`config.mk`:
```
export PLATFORM = asap7
export DESIGN_NAME = if_fetch_unit_flat
export DESIGN_NICKNAME = d
export VERILOG_FILES = /design/src/rtl/if_fetch_unit_if.sv /design/src/rtl/if_fetch_unit.sv /design/src/flat_wrapper.sv
export SDC_FILE = /design/constraint.sdc
export NUM_CORES = 1
export LEC_CHECK = 0
export BUFFER_PORTS_ARGS = -buffer_cell BUFx2_ASAP7_75t_R
export CORE_UTILIZATION = 50
export CORNER = BC
export DETAILED_ROUTE_END_ITERATION = 6
export GPL_ROUTABILITY_DRIVEN = 1
export GPL_TIMING_DRIVEN = 0
export PLACE_DENSITY_LB_ADDON = 0.25
export SYNTH_ARGS = -nofsm -noshare
export SYNTH_HDL_FRONTEND = slang
export SYNTH_SLANG_ARGS = --single-unit
```
`constraint.sdc`:
```
# times in ps, capacitances in fF
create_clock -name clk -period 380 [get_ports clk]
set_clock_uncertainty 10 [all_clocks]
set_input_delay 57 -clock clk [delete_from_list [all_inputs] [get_ports clk]]
set_output_delay 57 -clock clk [all_outputs]
set_load 3 [all_outputs]
```
`src/rtl/if_fetch_unit_if.sv`:
```
// Fetch-stage bus bundle: instruction-memory request channel, datapath
// redirect, and the instruction handshake toward the datapath.
interface if_fetch_unit_if #(
    parameter int ADDR_WIDTH  = 32,
    parameter int INSTR_WIDTH = 32
);
    logic                   imem_req;
    logic [ADDR_WIDTH-1:0]  imem_addr;
    logic                   imem_ack;
    logic [INSTR_WIDTH-1:0] imem_rdata;
    logic                   redirect_valid;
    logic [ADDR_WIDTH-1:0]  redirect_pc;
    logic                   instr_valid;
    logic [INSTR_WIDTH-1:0] instr;
    logic [ADDR_WIDTH-1:0]  instr_pc;
    logic                   instr_ready;

    modport master (
        output imem_req, imem_addr, instr_valid, instr, instr_pc,
        input  imem_ack, imem_rdata, redirect_valid, redirect_pc, instr_ready
    );

    modport slave (
        input  imem_req, imem_addr, instr_valid, instr, instr_pc,
        output imem_ack, imem_rdata, redirect_valid, redirect_pc, instr_ready
    );
endinterface

```
`src/rtl/if_fetch_unit.sv`:
```
// Instruction fetch stage: owns the PC, keeps one memory request in flight,
// buffers returned words in a small prefetch FIFO and hands them to the
// datapath. A redirect flushes the FIFO and drops the stale in-flight fetch.
//
// state   | meaning
// --------+------------------------------------------------------------
// FETCH   | requesting fetch_pc whenever the FIFO has room
// DISCARD | waiting out a request issued before a redirect; data dropped
module if_fetch_unit #(
    parameter int                     ADDR_WIDTH  = 32,
    parameter int                     INSTR_WIDTH = 32,
    parameter logic [ADDR_WIDTH-1:0]  RESET_PC    = '0,
    parameter int                     PC_STEP     = 4,
    parameter int                     FIFO_DEPTH  = 2
) (
    input  logic clk,
    input  logic reset,
    if_fetch_unit_if.master bus
);
    localparam int PTR_W = (FIFO_DEPTH > 1) ? $clog2(FIFO_DEPTH) : 1;
    localparam int CNT_W = PTR_W + 1;

    typedef enum logic {
        FETCH   = 1'b0,
        DISCARD = 1'b1
    } state_t;

    state_t                 state;
    state_t                 state_nxt;
    logic [ADDR_WIDTH-1:0]  fetch_pc;
    logic [ADDR_WIDTH-1:0]  stale_addr;
    logic [INSTR_WIDTH-1:0] fifo_instr [FIFO_DEPTH];
    logic [ADDR_WIDTH-1:0]  fifo_pc    [FIFO_DEPTH];
    logic [PTR_W-1:0]       wr_ptr;
    logic [PTR_W-1:0]       rd_ptr;
    logic [CNT_W-1:0]       count;
    logic                   fifo_full;
    logic                   fifo_empty;
    logic                   req;
    logic [ADDR_WIDTH-1:0]  addr;
    logic                   push;
    logic                   pop;

    assign fifo_full  = (count == CNT_W'(FIFO_DEPTH));
    assign fifo_empty = (count == '0);
    // A redirect in the same cycle wins over a datapath pop.
    assign pop = !fifo_empty && bus.instr_ready && !bus.redirect_valid;

    // State register.
    always_ff @(posedge clk) begin
        if (!reset) begin
            state <= FETCH;
        end else begin
            state <= state_nxt;
        end
    end

    // Next state, request generation and push decision.
    always_comb begin
        state_nxt = state;
        req       = 1'b0;
        addr      = fetch_pc;
        push      = 1'b0;
        case (state)
            FETCH: begin
                // Requesting only with room left guarantees an ack never hits a full FIFO.
                req  = !fifo_full;
                addr = fetch_pc;
                push = req && bus.imem_ack && !bus.redirect_valid;
                if (bus.redirect_valid && req && !bus.imem_ack) begin
                    state_nxt = DISCARD;
                end
            end
            DISCARD: begin
                req  = 1'b1;
                addr = stale_addr;
                if (bus.imem_ack) begin
                    state_nxt = FETCH;
                end
            end
            default: state_nxt = FETCH;
        endcase
    end

    // Program counter and the address held while a stale fetch drains.
    always_ff @(posedge clk) begin
        if (!reset) begin
            fetch_pc   <= RESET_PC;
            stale_addr <= RESET_PC;
        end else begin
            if (bus.redirect_valid) begin
                fetch_pc <= bus.redirect_pc;
            end else if (push) begin
                fetch_pc <= fetch_pc + ADDR_WIDTH'(PC_STEP);
            end
            if (state == FETCH && state_nxt == DISCARD) begin
                stale_addr <= fetch_pc;
            end
        end
    end

    // Prefetch FIFO; storage is cleared on reset so the outputs never carry X.
    always_ff @(posedge clk) begin
        if (!reset) begin
            wr_ptr <= '0;
            rd_ptr <= '0;
            count  <= '0;
            for (int i = 0; i < FIFO_DEPTH; i++) begin
                fifo_instr[i] <= '0;
                fifo_pc[i]    <= '0;
            end
        end else if (bus.redirect_valid) begin
            wr_ptr <= '0;
            rd_ptr <= '0;
            count  <= '0;
        end else begin
            if (push) begin
                fifo_instr[wr_ptr] <= bus.imem_rdata;
                fifo_pc[wr_ptr]    <= fetch_pc;
                wr_ptr             <= wr_ptr + PTR_W'(1);
            end
            if (pop) begin
                rd_ptr <= rd_ptr + PTR_W'(1);
            end
            case ({push, pop})
                2'b10:   count <= count + CNT_W'(1);
                2'b01:   count <= count - CNT_W'(1);
                default: count <= count;
            endcase
        end
    end

    // Outputs are forced to their idle values while reset is held low.
    always_comb begin
        bus.imem_req    = reset && req;
        bus.imem_addr   = reset ? addr : RESET_PC;
        bus.instr_valid = reset && !fifo_empty;
        bus.instr       = reset ? fifo_instr[rd_ptr] : '0;
        bus.instr_pc    = reset ? fifo_pc[rd_ptr] : '0;
    end
endmodule

```
`src/flat_wrapper.sv`:
```
// flat-port wrapper written by rule: the top's interface ports become plain ports
module if_fetch_unit_flat 
#(
    parameter int                     ADDR_WIDTH  = 32,
    parameter int                     INSTR_WIDTH = 32,
    parameter logic [ADDR_WIDTH-1:0]  RESET_PC    = '0,
    parameter int                     PC_STEP     = 4,
    parameter int                     FIFO_DEPTH  = 2
)
  (clk, reset, bus_imem_req, bus_imem_addr, bus_instr_valid, bus_instr, bus_instr_pc, bus_imem_ack, bus_imem_rdata, bus_redirect_valid, bus_redirect_pc, bus_instr_ready);
  if_fetch_unit_if #(.ADDR_WIDTH(ADDR_WIDTH), .INSTR_WIDTH(INSTR_WIDTH)) bus_i ();
  input  logic clk;
  input  logic reset;
  output wire logic [$bits(bus_i.imem_req)-1:0] bus_imem_req;
  output wire logic [$bits(bus_i.imem_addr)-1:0] bus_imem_addr;
  output wire logic [$bits(bus_i.instr_valid)-1:0] bus_instr_valid;
  output wire logic [$bits(bus_i.instr)-1:0] bus_instr;
  output wire logic [$bits(bus_i.instr_pc)-1:0] bus_instr_pc;
  input wire logic [$bits(bus_i.imem_ack)-1:0] bus_imem_ack;
  input wire logic [$bits(bus_i.imem_rdata)-1:0] bus_imem_rdata;
  input wire logic [$bits(bus_i.redirect_valid)-1:0] bus_redirect_valid;
  input wire logic [$bits(bus_i.redirect_pc)-1:0] bus_redirect_pc;
  input wire logic [$bits(bus_i.instr_ready)-1:0] bus_instr_ready;
  assign bus_imem_req = bus_i.imem_req;
  assign bus_imem_addr = bus_i.imem_addr;
  assign bus_instr_valid = bus_i.instr_valid;
  assign bus_instr = bus_i.instr;
  assign bus_instr_pc = bus_i.instr_pc;
  assign bus_i.imem_ack = bus_imem_ack;
  assign bus_i.imem_rdata = bus_imem_rdata;
  assign bus_i.redirect_valid = bus_redirect_valid;
  assign bus_i.redirect_pc = bus_redirect_pc;
  assign bus_i.instr_ready = bus_instr_ready;
  if_fetch_unit #(.ADDR_WIDTH(ADDR_WIDTH), .INSTR_WIDTH(INSTR_WIDTH), .RESET_PC(RESET_PC), .PC_STEP(PC_STEP), .FIFO_DEPTH(FIFO_DEPTH)) u_core (.clk(clk), .reset(reset), .bus(bus_i));
endmodule
```
`asap7_excerpts/config.mk`:
```
# From asap7/config.mk (excerpt)
# A value set with ?= is a default, which the design's own settings replace.
export DONT_USE_CELLS          = *x1p*_ASAP7* *xp*_ASAP7*
export DONT_USE_CELLS          += SDF* ICG*
export MIN_ROUTING_LAYER       ?= M2
export MIN_CLK_ROUTING_LAYER   ?= M4
export MAX_ROUTING_LAYER       ?= M7
```
`asap7_excerpts/tech.lef`:
```
# From asap7/lef/asap7_tech_1x_201209.lef (excerpt)
LAYER M2
  TYPE ROUTING ;
  DIRECTION HORIZONTAL ;
  WIDTH 0.018 ;
  PITCH 0.045 0.036 ;
END M2
LAYER M3
  TYPE ROUTING ;
  DIRECTION VERTICAL ;
  PITCH 0.036 ;
  WIDTH 0.018 ;
END M3
LAYER M4
  TYPE ROUTING ;
  DIRECTION HORIZONTAL ;
  PITCH 0.048 ;
  WIDTH 0.024 ;
END M4
LAYER M5
  TYPE ROUTING ;
  DIRECTION VERTICAL ;
  PITCH 0.048 ;
  WIDTH 0.024 ;
END M5
LAYER M6
  TYPE ROUTING ;
  DIRECTION HORIZONTAL ;
  PITCH 0.064 ;
  WIDTH 0.032 ;
END M6
LAYER M7
  TYPE ROUTING ;
  DIRECTION VERTICAL ;
  PITCH 0.064 ;
  WIDTH 0.032 ;
  TYPE ROUTING ;
  DIRECTION VERTICAL ;
END M7
# From asap7/lef/asap7sc7p5t_28_R_1x_220121a.lef (excerpt)
SITE asap7sc7p5t
  CLASS CORE ;
  SIZE 0.054 BY 0.270 ;
END asap7sc7p5t
```
`asap7_excerpts/setRC.tcl`:
```
# From asap7/setRC.tcl (excerpt)
# kohm/um and fF/um, for estimates until the routed wires are extracted.
set_layer_rc -layer M2 -resistance 4.62311E-02 -capacitance 1.84542E-01
set_layer_rc -layer M3 -resistance 3.63251E-02 -capacitance 1.53955E-01
set_layer_rc -layer M4 -resistance 2.03083E-02 -capacitance 1.89434E-01
set_layer_rc -layer M5 -resistance 1.93005E-02 -capacitance 1.71593E-01
set_layer_rc -layer M6 -resistance 1.18619E-02 -capacitance 1.76146E-01
set_layer_rc -layer M7 -resistance 1.25311E-02 -capacitance 1.47030E-01
set_wire_rc -signal -resistance 3.23151E-02 -capacitance 1.73323E-01
set_wire_rc -clock -resistance 5.13971E-02 -capacitance 1.44549E-01
```
`asap7_excerpts/cells.lib`:
```
/* Parts of the Liberty data used for synthesis and timing (excerpt, values as in the source). It
   holds, for a selection of cell families, the type with the most total area after synthesis of run
   1. Some cells of the worst setup path after synthesis of run 1 are included. Some of that path's
   arcs have their delay table, with only the index points near the path's slews and loads. Where
   several tables fit an arc's edges, the slowest sets its delay; tables that set no delay on this
   path are left out. All files have the units and conditions of the first. Everything else is left
   out. */
/* asap7/lib/NLDM/asap7sc7p5t_INVBUF_RVT_FF_nldm_220122.lib.gz */
library (asap7sc7p5t_INVBUF_RVT_FF_nldm_211120) {
  delay_model : table_lookup;
  capacitive_load_unit (1,ff);
  leakage_power_unit : "1pW";
  time_unit : "1ps";
  voltage_unit : "1V";
  nom_temperature : 0;
  nom_voltage : 0.77;
  operating_conditions (PVT_0P77V_0C) {
    process : 1;
    temperature : 0;
    voltage : 0.77;
  }
  lu_table_template (delay_template_7x7_x1) {
    variable_1 : input_net_transition;
    variable_2 : total_output_net_capacitance;
  }
  cell (BUFx2_ASAP7_75t_R) {
    area : 0.0729;
    leakage_power () {
      value : 86.9786;
    }
    pin (Y) {
      direction : output;
      function : "A";
      max_capacitance : 92.16;
      timing () {
        related_pin : "A";
        timing_sense : positive_unate;
        timing_type : combinational;
        cell_fall (delay_template_7x7_x1) {
          index_1 ("5, 10, 20");
          index_2 ("2.88, 5.76, 11.52");
          values ( \
            "15.6055, 19.421, 26.363", \
            "17.2451, 21.0313, 27.9712", \
            "20.3794, 24.1683, 31.066" \
          );
        }
      }
    }
    pin (A) {
      direction : input;
      capacitance : 0.577042;
    }
  }
}
/* asap7/lib/NLDM/asap7sc7p5t_OA_RVT_FF_nldm_211120.lib.gz */
library (asap7sc7p5t_OA_RVT_FF_nldm_211120) {
  lu_table_template (delay_template_7x7_x1) {
    variable_1 : input_net_transition;
    variable_2 : total_output_net_capacitance;
  }
  cell (OA211x2_ASAP7_75t_R) {
    area : 0.11664;
    leakage_power () {
      value : 109.87;
    }
    pin (Y) {
      direction : output;
      function : "(A1 * B * C) + (A2 * B * C)";
      max_capacitance : 92.16;
      timing () {
        related_pin : "B";
        timing_sense : positive_unate;
        timing_type : combinational;
        when : "(A1 * A2 * C)";
        cell_fall (delay_template_7x7_x1) {
          index_1 ("10, 20");
          index_2 ("2.88, 5.76, 11.52");
          values ( \
            "30.0301, 34.6137, 42.2793", \
            "33.1619, 37.7473, 45.4664" \
          );
        }
      }
    }
    pin (A1) {
      direction : input;
      capacitance : 0.541166;
    }
    pin (A2) {
      direction : input;
      capacitance : 0.570419;
    }
    pin (B) {
      direction : input;
      capacitance : 0.437017;
    }
    pin (C) {
      direction : input;
      capacitance : 0.447261;
    }
  }
}
/* asap7/lib/NLDM/asap7sc7p5t_SIMPLE_RVT_FF_nldm_211120.lib.gz */
library (asap7sc7p5t_SIMPLE_RVT_FF_nldm_250407) {
  cell (NAND2x1_ASAP7_75t_R) {
    area : 0.08748;
    cell_leakage_power : 73.0228;
    leakage_power () {
      value : 73.0228;
    }
    pin (Y) {
      direction : output;
      function : "(!A) + (!B)";
      max_capacitance : 46.08;
    }
    pin (A) {
      direction : input;
      capacitance : 1.07898;
    }
    pin (B) {
      direction : input;
      capacitance : 1.08055;
    }
  }
}
/* asap7/lib/NLDM/asap7sc7p5t_SEQ_RVT_FF_nldm_220123.lib */
library (asap7sc7p5t_SEQ_RVT_FF_nldm_220123) {
  cell (DFFHQNx1_ASAP7_75t_R) {
    area : 0.2916;
    leakage_power () {
      value : 150.698;
    }
    pin (QN) {
      direction : output;
      function : "IQN";
      max_capacitance : 46.08;
    }
    pin (CLK) {
      direction : input;
      capacitance : 0.52201;
    }
    pin (D) {
      direction : input;
      capacitance : 0.62135;
    }
    ff (IQN,IQNN) {
      clocked_on : "CLK";
      next_state : "!D";
    }
  }
}
```
* Use of the excerpt's cells after synthesis of run 1
Cells by type:
- DFFHQNx1 | number 198, area of all instances 57.737 um2
- OA211x2 | number 132, area of all instances 15.396 um2
- NAND2x1 | number 146, area of all instances 12.772 um2
- BUFx2 | number 98, area of all instances 7.144 um2
- types not in the excerpt (31) | number 518, area of all instances 45.533 um2
- total | number 1092, area of all instances 138.583 um2

* Slew, load and delay along the worst setup path after synthesis of run 1
Ideal clock, no wire load.
Start of the path: path kind input to output, input arrival 57.0 ps
Arc by arc:
- BUFx2 | pins A to Y, edges fall to fall, input transition 0.0 ps, output load 5.80 fF, cell delay 17.9 ps, output arrival 74.9 ps
- BUFx2 | pins A to Y, edges fall to fall, input transition 17.4 ps, output load 5.66 fF, cell delay 23.2 ps, output arrival 98.1 ps
- BUFx2 | pins A to Y, edges fall to fall, input transition 17.2 ps, output load 5.32 fF, cell delay 22.7 ps, output arrival 120.8 ps
- OA211x2 | pins B to Y, edges fall to fall, input transition 16.4 ps, output load 3.00 fF, cell delay 32.2 ps, output arrival 153.0 ps
At the end point: data arrival time 153.0 ps, data required time 313.0 ps, path slack 160.0 ps

==> results.json, run 1 <==
{
  "p_sw_mw": 0.477,
  "io_pins": 167,
  "dp_hpwl_um": 2550,
  "cpMostUsedCell": "BUFx2",
  "min_path_type": "primary input to register",
  "fin_tns_setup_ps": 0,
  "grt_overflow": 0,
  "grt_pass1_vias": 9993,
  "postCtsSetupRepairBufs": 0,
  "tightestPinTransition_ps": 52.4,
  "finalMaxSlewViolations": 0,
  "rsz0062_at_grt": "no",
  "die-height_um": 18.6,
  "cts_tree": "built",
  "power_frac_clock_pct": 40.6,
  "cpMaxStageDelayCell": "DFFHQNx1",
  "switching_share_pct": 25.8,
  "diodes": 0,
  "cts_made_buffers": 17,
  "ys_types": 35,
  "leakagePower_nw": 108,
  "first_pass_iters": 4,
  "cp.arrival_ps": 255,
  "wire_per_inst_um": 2.34,
  "max_cap_viol_count": 0,
  "path_cells": "INVx1 -> BUFx2 -> BUFx2 -> NAND2x1 -> OA211x2 -> BUFx2",
  "yosysTopAreaCell": "DFFHQNx1",
  "die_area_sq_um": 348,
  "max_freq_mhz": 3110,
  "ys_seq_area_share_pct": 41.7,
  "cts_max_level": 4,
  "path_class": "register to output pin",
  "setup-violations-final": 0,
  "area_delta_synth_final_pct": 18.8,
  "track_usage_pct": 11.7,
  "max_stage_delay_ps": 42,
  "vias": 11100,
  "vdd_drop_max_mv": 4.09,
  "hold_violations": 0,
  "intPower_mw": 1.37,
  "min_period_ps": 322,
  "synth_top_area_share_pct": 41.7,
  "synth_area_sq_um": 139,
  "synthFlopType": "DFFHQNx1",
  "core-area_sq_um": 273,
  "grt_max_degree": 18,
  "synth_nets": 1161,
  "path_buf_inv": 4,
  "drt-total-wl_um": 3410,
  "postSynthCellCount": 1092,
  "yosys-top-cells-area": "DFFHQNx1, OA211x2, NAND2x1, BUFx2, AO21x1",
  "fin_nets": 1393,
  "holdWs_ps": 6.44,
  "gp_congestion": 0.552,
  "drt_iter0_markers": 263,
  "clkLatencyLatePin_ps": 65,
  "p_seq_share_pct": 46.0,
  "ys_warn_count": 1,
  "final_cell_mix": "BUFx2, DFFHQNx1, NAND2x1",
  "comb_power_share_pct": 13.5,
  "vias_per_cell": 7.62,
  "final_antenna_net_count": 0,
  "critPathRequiredTime_ps": 313,
  "outcome": "complete, no violations",
  "clock_sinks": 198,
  "num_rows": 61,
  "cts.path.max_buffers": 2,
  "maxSlewHeadroom_pct": 83.6,
  "synth-async-reset-ratio_pct": 0,
  "wl_m3_um": 1620,
  "clk_pin_slew_ps": 15,
  "cp_top_family": "buffers and inverters",
  "start_util_pct": 50.8,
  "min_period_over_period_pct": 84.7,
  "wl_m4_um": 392,
  "powerDensity_nw_per_um2": 11200,
  "worstSetupStartpointType": "register",
  "drive_gt1_share_pct": 39.8,
  "cp-end-kind": "output pin",
  "final_common_cell": "BUFx2",
  "portBuffers": 166,
  "synth-seq-cells": 198,
  "grt_first_pass_wirelength_um": 5130,
  "drc_errors": 0,
  "wl_m2_um": 1310,
  "die_width_um": 18.6,
  "cp_max_fo": 10,
  "syn_area_per_cell_sq_um": 0.127,
  "cts_root_buf": "BUFx4",
  "topRoutingLayerUsed": "M5"
}
==> layer usage <==
layer / track usage (%) / vias to the layer above
M1: - / 4282
M2: 27.9 / 6017
M3: 23.4 / 721
M4: 3.16 / 94
M5: 2.52 / 0
M6: 0 / 0
M7: 0 / -
==> power by group through the flow <==
stage	combinational (mW)	sequential [mW]	clock [mW]
floorplan	0.176	0.874	0
global placement	0.237	0.877	0
detailed placement	0.238	0.877	0
CTS	0.249	0.852	0.752
global route	0.260	0.853	0.774
finish	0.249	0.851	0.751
==> state kept, by name, summed over array words and instances (netlist names), named ones only <==
name	flops
u_core.fifo_instr	64
u_core.fetch_pc	32
u_core.stale_addr	32
u_core.count	2
u_core.fifo_pc	64
u_core.rd_ptr	1
u_core.wr_ptr	1
u_core.state	1
==> cell families after synthesis <==
logic type | synth area share [%]
AOI/OAI and AO/OA | 26.6
xor gates and xnor gates | 0.926
buffers and inverters | 10.2
DFF | 41.7
and+or+nand+nor | 20.7
==> area by class of cell <==
type | instances | area, sq um
inverter | 137 | 5.99
timing repair buffer | 213 | 15.5
fill | 1500 | 108
buffer | 106 | 8.08
sequential | 198 | 57.7
multi-input combinational | 651 | 66.8
tap | 122 | 3.56
clock buffer | 24 | 5.58
clock inverter | 7 | 1.36
==> stage by stage <==
| step | instance area (sq um) | setup WS (ps) | power, mW | utilization (%) | cells |
|---|---|---|---|---|---|
| after global placement | 154 | 96.3 | 1.11 | 56.5 | 1380 |
| after floorplan | 139 | 160 | 1.05 | - | 1092 |
| after global routing | 165 | 52.2 | 1.89 | 60.3 | 1458 |
| final | 165 | 58.0 | 1.85 | 60.3 | 1458 |
| after detailed placement | 154 | 97.4 | 1.12 | 56.5 | 1380 |
| after CTS | 164 | 61.8 | 1.85 | 60.2 | 1455 |
==> worst register-to-register path: stages (launching register included) <==
cell      delay, ps
DFFHQNx1         36
BUFx3            20
INVx1            13
OA211x2          21
BUFx3            20
AND2x2           28
NAND2x1          28
BUFx2            36
OAI22x1          18
==> synthesized netlist by cell type, types with 17 or more instances <==
cell and instances:
DFFHQNx1 198, NAND2x1 146, INVx1 137, OA211x2 132, BUFx2 98, AO21x1 77
AND3x1 76, AO32x1 48, OAI22x1 32, NOR2x1 22, OR3x1 18, OR4x1 17
==> repair_timing <==
action                    in CTS  in global routing
hold endpoints to repair      76                  3
resized for setup              0                  0
hold buffers                  44                  3
==> final timing paths <==
path	slack, ps	endpoint	cells past startpoint	from
hold / removal	6	u_core.fetch_pc[6]	3	bus_redirect_pc[6]
setup / recovery	58	bus_imem_addr[20]	6	u_core.state
hold reg to reg	23	u_core.fifo_pc[0][31]	1	u_core.fetch_pc[31]
setup reg to reg	135	u_core.fifo_pc[0][3]	8	u_core.count[0]
(Power assumes the default switching activity.)
==> inputs of run 2 (changes only) <==
- clock period: 380 -> 324 ps (I/O delays scaled with it)
==> run 2 against run 1 <==
Net effect: clock power increased by 17%; sequential cell count unchanged; sequential share of layout area decreased by 0.89 points; global-route usage increased by 0.25 points; worst hold slack got worse by 3.8 ps; core utilization increased by 1.6 points; power increased by 18%; combinational power increased by 24%.
==> results.json, run 2 (synthesis gave the netlist of run 1 again) <==
{
  "io_pins": 167,
  "dpl_worst_slack_ps": 58.2,
  "worstSetupStartpointType": "register",
  "gp_congestion": 0.552,
  "drc_errors": 0,
  "powerDensity_nw_per_um2": 12900,
  "outcome": "complete, no violations",
  "cts_root_buf": "BUFx4",
  "start_util_pct": 50.8,
  "max_cap_viol_count": 0,
  "multiInputGateArea_sq_um": 66.8,
  "endpoint": "bus_imem_addr[20]",
  "first_pass_iters": 4,
  "cp.arrival_ps": 254,
  "reg.largest.list": "u_core.fifo_instr: 64 flops, u_core.fifo_pc: 64 flops",
  "core-area_sq_um": 273,
  "wire_per_inst_um": 2.30,
  "min_path_type": "primary input to register",
  "cpMaxStageDelayCell": "DFFHQNx1",
  "seq_area_sq_um": 57.7,
  "final_common_cell": "BUFx2",
  "reg2reg_slack_ps": 78,
  "min_period_ps": 312,
  "hold_violations": 0,
  "grt_overflow": 0,
  "postCtsSetupRepairBufs": 0,
  "wl_m4_um": 405,
  "max_stage_delay_ps": 42,
  "clock_sinks": 198,
  "finalMaxSlewViolations": 0,
  "grt_pass1_vias": 10200,
  "min_period_over_period_pct": 96.4,
  "die_width_um": 18.6,
  "rsz0062_at_grt": "no",
  "portBuffers": 166,
  "area_delta_synth_final_pct": 21.9,
  "cp_top_family": "buffers and inverters",
  "grt_first_pass_wirelength_um": 5250,
  "vias_per_cell": 7.53,
  "cp-end-kind": "output pin",
  "leakagePower_nw": 110,
  "drt_iter0_markers": 256,
  "wl_m2_um": 1330,
  "critical_path.startpoint": "u_core.state",
  "die_area_sq_um": 348,
  "cts.path.max_buffers": 2,
  "worstHoldPathCells": 3,
  "cts_tree": "built",
  "r2r_cells": 8,
  "dp_hpwl_um": 2550,
  "worstSetupPathDepth": 6,
  "fin_tns_setup_ps": 0,
  "fillCellCount": 1488,
  "clkLatencyLatePin_ps": 64,
  "drt-total-wl_um": 3480,
  "track_usage_pct": 11.9,
  "cts_made_buffers": 17,
  "max_freq_mhz": 3200,
  "grt_max_degree": 18,
  "cp_max_fo": 10,
  "final_cell_mix": "BUFx2, DFFHQNx1, NAND2x1",
  "clk_pin_slew_ps": 15,
  "path_buf_inv": 4,
  "setup-violations-final": 0,
  "path_class": "register to output pin",
  "cts_max_level": 4,
  "wl_m3_um": 1660,
  "diodes": 0,
  "tightestPinTransition_ps": 52.6,
  "maxSlewHeadroom_pct": 83.6,
  "fin_util_pct": 61.9,
  "drive_gt1_share_pct": 42.4,
  "cpMostUsedCell": "BUFx2",
  "path_cells": "INVx1 -> BUFx2 -> BUFx2 -> NAND2x1 -> OA211x2 -> BUFx2",
  "setup_ws_ps": 11.6,
  "fin_nets": 1452,
  "vias": 11400,
  "timing.rr.start": "u_core.count[0]",
  "die-height_um": 18.6,
  "critPathRequiredTime_ps": 265,
  "r2r_end": "u_core.fifo_pc[0][3]",
  "num_rows": 61,
  "final_antenna_net_count": 0,
  "hp-start": "bus_imem_rdata[25]",
  "vdd_drop_max_mv": 4.97
}
[run 2: cell types whose count changed in the layout (fill, tap and decap cells not counted)]
cell | before | now
BUFx2 | 311 | 370
[run 2: repair_timing]
action | in CTS | in global routing
hold endpoints to repair | 93 | 11
endpoints found under the setup margin | 0 | 0
hold buffers | 95 | 11
resized for setup | 0 | 0
[run 2: how the worst min path moves through the flow]
stage / to
finish: u_core.fifo_instr[0][25]
global route: u_core.fifo_instr[0][25]
CTS: u_core.fifo_instr[1][13]
detailed placement: u_core.fifo_pc[0][31]
global placement: u_core.fifo_pc[0][31]
floorplan: u_core.fifo_pc[0][31]
[run 2: area by class of cell]
cell class,instances,share of cell area (%)
Sequential cell,198,34.2
Clock buffer,24,3.31
Clock inverter,7,0.803
Timing Repair Buffer,272,11.7
Tap cell,122,2.11
Inverter,137,3.55
Buffer,106,4.78
Multi-Input combinational cell,651,39.5
[run 2: routing by layer]
layer | GRT usage [%] | part of all wire [%] | vias to the layer above
M5 | 2.53 | 2.3 | 0
M6 | 0 | 0 | 0
M1 | - | - | 4400
M3 | 24.1 | 48 | 781
M7 | 0 | 0 | -
M4 | 3.06 | 12 | 97
M2 | 28.5 | 38 | 6143
[run 2: report_power, final]
group	leakage [nW]	total (mW)	switching (mW)	internal [mW]
Combinational	71.9	0.308	0.159	0.149
Clock	6.03	0.880	0.372	0.508
Sequential	32.4	0.999	0.0319	0.967
[run 2: worst min-delay path, stage by stage]
cell	delay, ps
BUFx2	10
BUFx2	13
AO32x1	17
[run 2: stage by stage]
stage / power, mW / cell area [sq um] / instances / hold WS (ps)
final: 2.19 / 169 / 1517 / 2.65
after global routing: 2.23 / 169 / 1517 / 0.0515
after CTS: 2.19 / 168 / 1506 / 0.0183
after detailed placement: 1.31 / 154 / 1380 / 25.7
after global placement: 1.31 / 154 / 1380 / 25.9
after floorplan: 1.23 / 139 / 1092 / 24.7
==> inputs of run 3 (changes only) <==
- CORE_UTILIZATION: 50 -> 35
- SETUP_SLACK_MARGIN: unset -> 40.0
==> run 3 against run 2 <==
Net effect: worst setup slack gained 35 ps; non-clock buffer count grew 4; core utilization shrank 18 points; register-to-register slack lost 7 ps; cell area grew 0.59%; power grew 1.1%; final cell count grew 1.9%; maximum frequency grew 13%; via count grew 1.2%; worst hold slack lost 0.29 ps; sequential share of layout area shrank 0.20 points; die area grew 38%; largest power group unchanged.
==> results.json, run 3 (synthesis gave the netlist of run 1 again) <==
{
  "setup-violations-final": 0,
  "worstSetupStartpointType": "register",
  "maxSlewHeadroom_pct": 82.3,
  "fin_nets": 1456,
  "final_cell_mix": "BUFx2, DFFHQNx1, NAND2x1",
  "die-height_um": 21.9,
  "min_period_over_period_pct": 85.6,
  "vias_per_cell": 7.48,
  "timing.rr.start": "u_core.state",
  "multiInputGateArea_sq_um": 66.8,
  "vias": 11600,
  "drt_iter0_markers": 229,
  "cpMostUsedCell": "BUFx3",
  "place_area_sq_um": 155,
  "clock_sinks": 198,
  "diodes": 0,
  "cts_made_buffers": 17,
  "dpl_worst_slack_ps": 55.8,
  "cts_tree": "built",
  "gp_congestion": 0.552,
  "leakagePower_nw": 112,
  "setup_ws_ps": 46.7,
  "reg2reg_slack_ps": 71,
  "hold_end": "u_core.state",
  "hp-start": "bus_imem_ack",
  "tightestPinTransition_ps": 56.5,
  "max_cap_viol_count": 0,
  "vdd_drop_max_mv": 4.55,
  "outcome": "complete, no violations",
  "grt_pass1_vias": 10500,
  "hold_violations": 0,
  "min_period_ps": 277,
  "drc_errors": 0,
  "cp_max_fo": 10,
  "grt_max_degree": 17,
  "grt_first_pass_wirelength_um": 5820,
  "cpMaxStageDelayCell": "DFFHQNx1",
  "cts.path.max_buffers": 2,
  "track_usage_pct": 9.64,
  "reg.largest.list": "u_core.fifo_instr: 64 flops, u_core.fifo_pc: 64 flops",
  "wire_per_inst_um": 2.50,
  "fin_area_sq_um": 170,
  "final_common_cell": "BUFx2",
  "die_width_um": 21.9,
  "r2r_end": "u_core.fifo_pc[0][1]",
  "path_cells": "BUFx3 -> BUFx3 -> NAND2x1 -> OA211x2 -> BUFx2",
  "drt-total-wl_um": 3870,
  "finalMaxSlewViolations": 0,
  "first_pass_iters": 4,
  "power_mw": 2.21,
  "cts_root_buf": "BUFx4",
  "start_util_pct": 35.4,
  "area_delta_synth_final_pct": 22.6,
  "path_class": "register to output pin",
  "drive_gt1_share_pct": 42.6,
  "portBuffers": 166,
  "max_stage_delay_ps": 42,
  "io_pins": 167,
  "max_freq_mhz": 3610,
  "cp-end-kind": "output pin",
  "num_rows": 73,
  "clkLatencyLatePin_ps": 67,
  "r2r_cells": 9,
  "core-area_sq_um": 392,
  "die_area_sq_um": 480,
  "worstHoldPathCells": 4,
  "fin_tns_setup_ps": 0,
  "final_antenna_net_count": 0,
  "cts_max_level": 4,
  "cp.arrival_ps": 219,
  "clk_pin_slew_ps": 14,
  "critPathRequiredTime_ps": 265,
  "min_path_type": "primary input to register",
  "grt_overflow": 0,
  "powerDensity_nw_per_um2": 13000,
  "dp_hpwl_um": 2890,
  "path_buf_inv": 3,
  "cp_top_family": "buffers and inverters",
  "fillCellCount": 2047,
  "seq_area_sq_um": 57.7,
  "rsz0062_at_grt": "yes"
}
## run 3: cell types whose count changed in the layout (fill, tap and decap cells not counted)
cell,previous run,this run
CKINVDCx5p33,3,0
BUFx3,3,9
INVx1,137,136
BUFx4f,3,9
INVx2,0,1
BUFx12,1,2
BUFx2,370,363
BUFx6f,3,5
## run 3: worst max path at each step
| stage | slack, ps | depth (start not counted) | end | from |
|---|---|---|---|---|
| floorplan | 108 | 6 | u_core.fetch_pc[25] | u_core.fetch_pc[5] |
| global placement | 56 | 6 | bus_imem_addr[28] | reset |
| detailed placement | 56 | 6 | bus_imem_addr[28] | reset |
| CTS | 39 | 5 | bus_instr_pc[22] | register |
| global route | 39 | 5 | bus_instr[9] | register |
| finish | 47 | 5 | bus_instr[9] | register |
## run 3: where the power goes
group / internal (mW) / leakage, nW / switching, mW
clock: 0.539 / 6.19 / 0.361
combinational: 0.151 / 73.1 / 0.162
sequential: 0.966 / 32.4 / 0.0324
total: 1.66 / 112 / 0.555
## run 3: timing repair
item                                    CTS  global route
hold buffers                            107             1
setup buffers                             1             1
pin swaps                                 0             0
endpoints found under the setup margin   87            79
gates resized for setup                  11             8
endpoints found under the hold margin    93             1
## run 3: metal layers
layer,vias up,global-route usage [%],routed length [um]
M1,4409,-,-
M2,6372,22.8,1580
M3,678,19.5,1860
M4,101,2.92,349
M5,0,1.70,76
M6,0,0,0
M7,-,0,0
## run 3: cell type report
type | instances | area share, %
plain buffers | 106 | 4.98
inverters | 137 | 3.54
clock inverters | 4 | 0.232
flip-flops and latches | 198 | 34.0
repair buffers | 276 | 11.9
well taps | 146 | 2.51
clock buffers | 28 | 3.60
multi-input cells | 651 | 39.3
## run 3: worst min-delay path, cell delays in order
cell and delay (ps):
BUFx2 10, BUFx2 15, INVx1 5, AND3x1 10
## run 3: stage by stage
step / std cells / hold WS, ps / utilization (%)
3_3_place_gp: 1404 / 25.3 / 39.6
6_report: 1546 / 2.37 / 43.4
2_1_floorplan: 1092 / 24.7 / -
3_5_place_dp: 1404 / 25.3 / 39.6
4_1_cts: 1544 / 0.0258 / 43.3
5_1_grt: 1546 / 0.0289 / 43.4
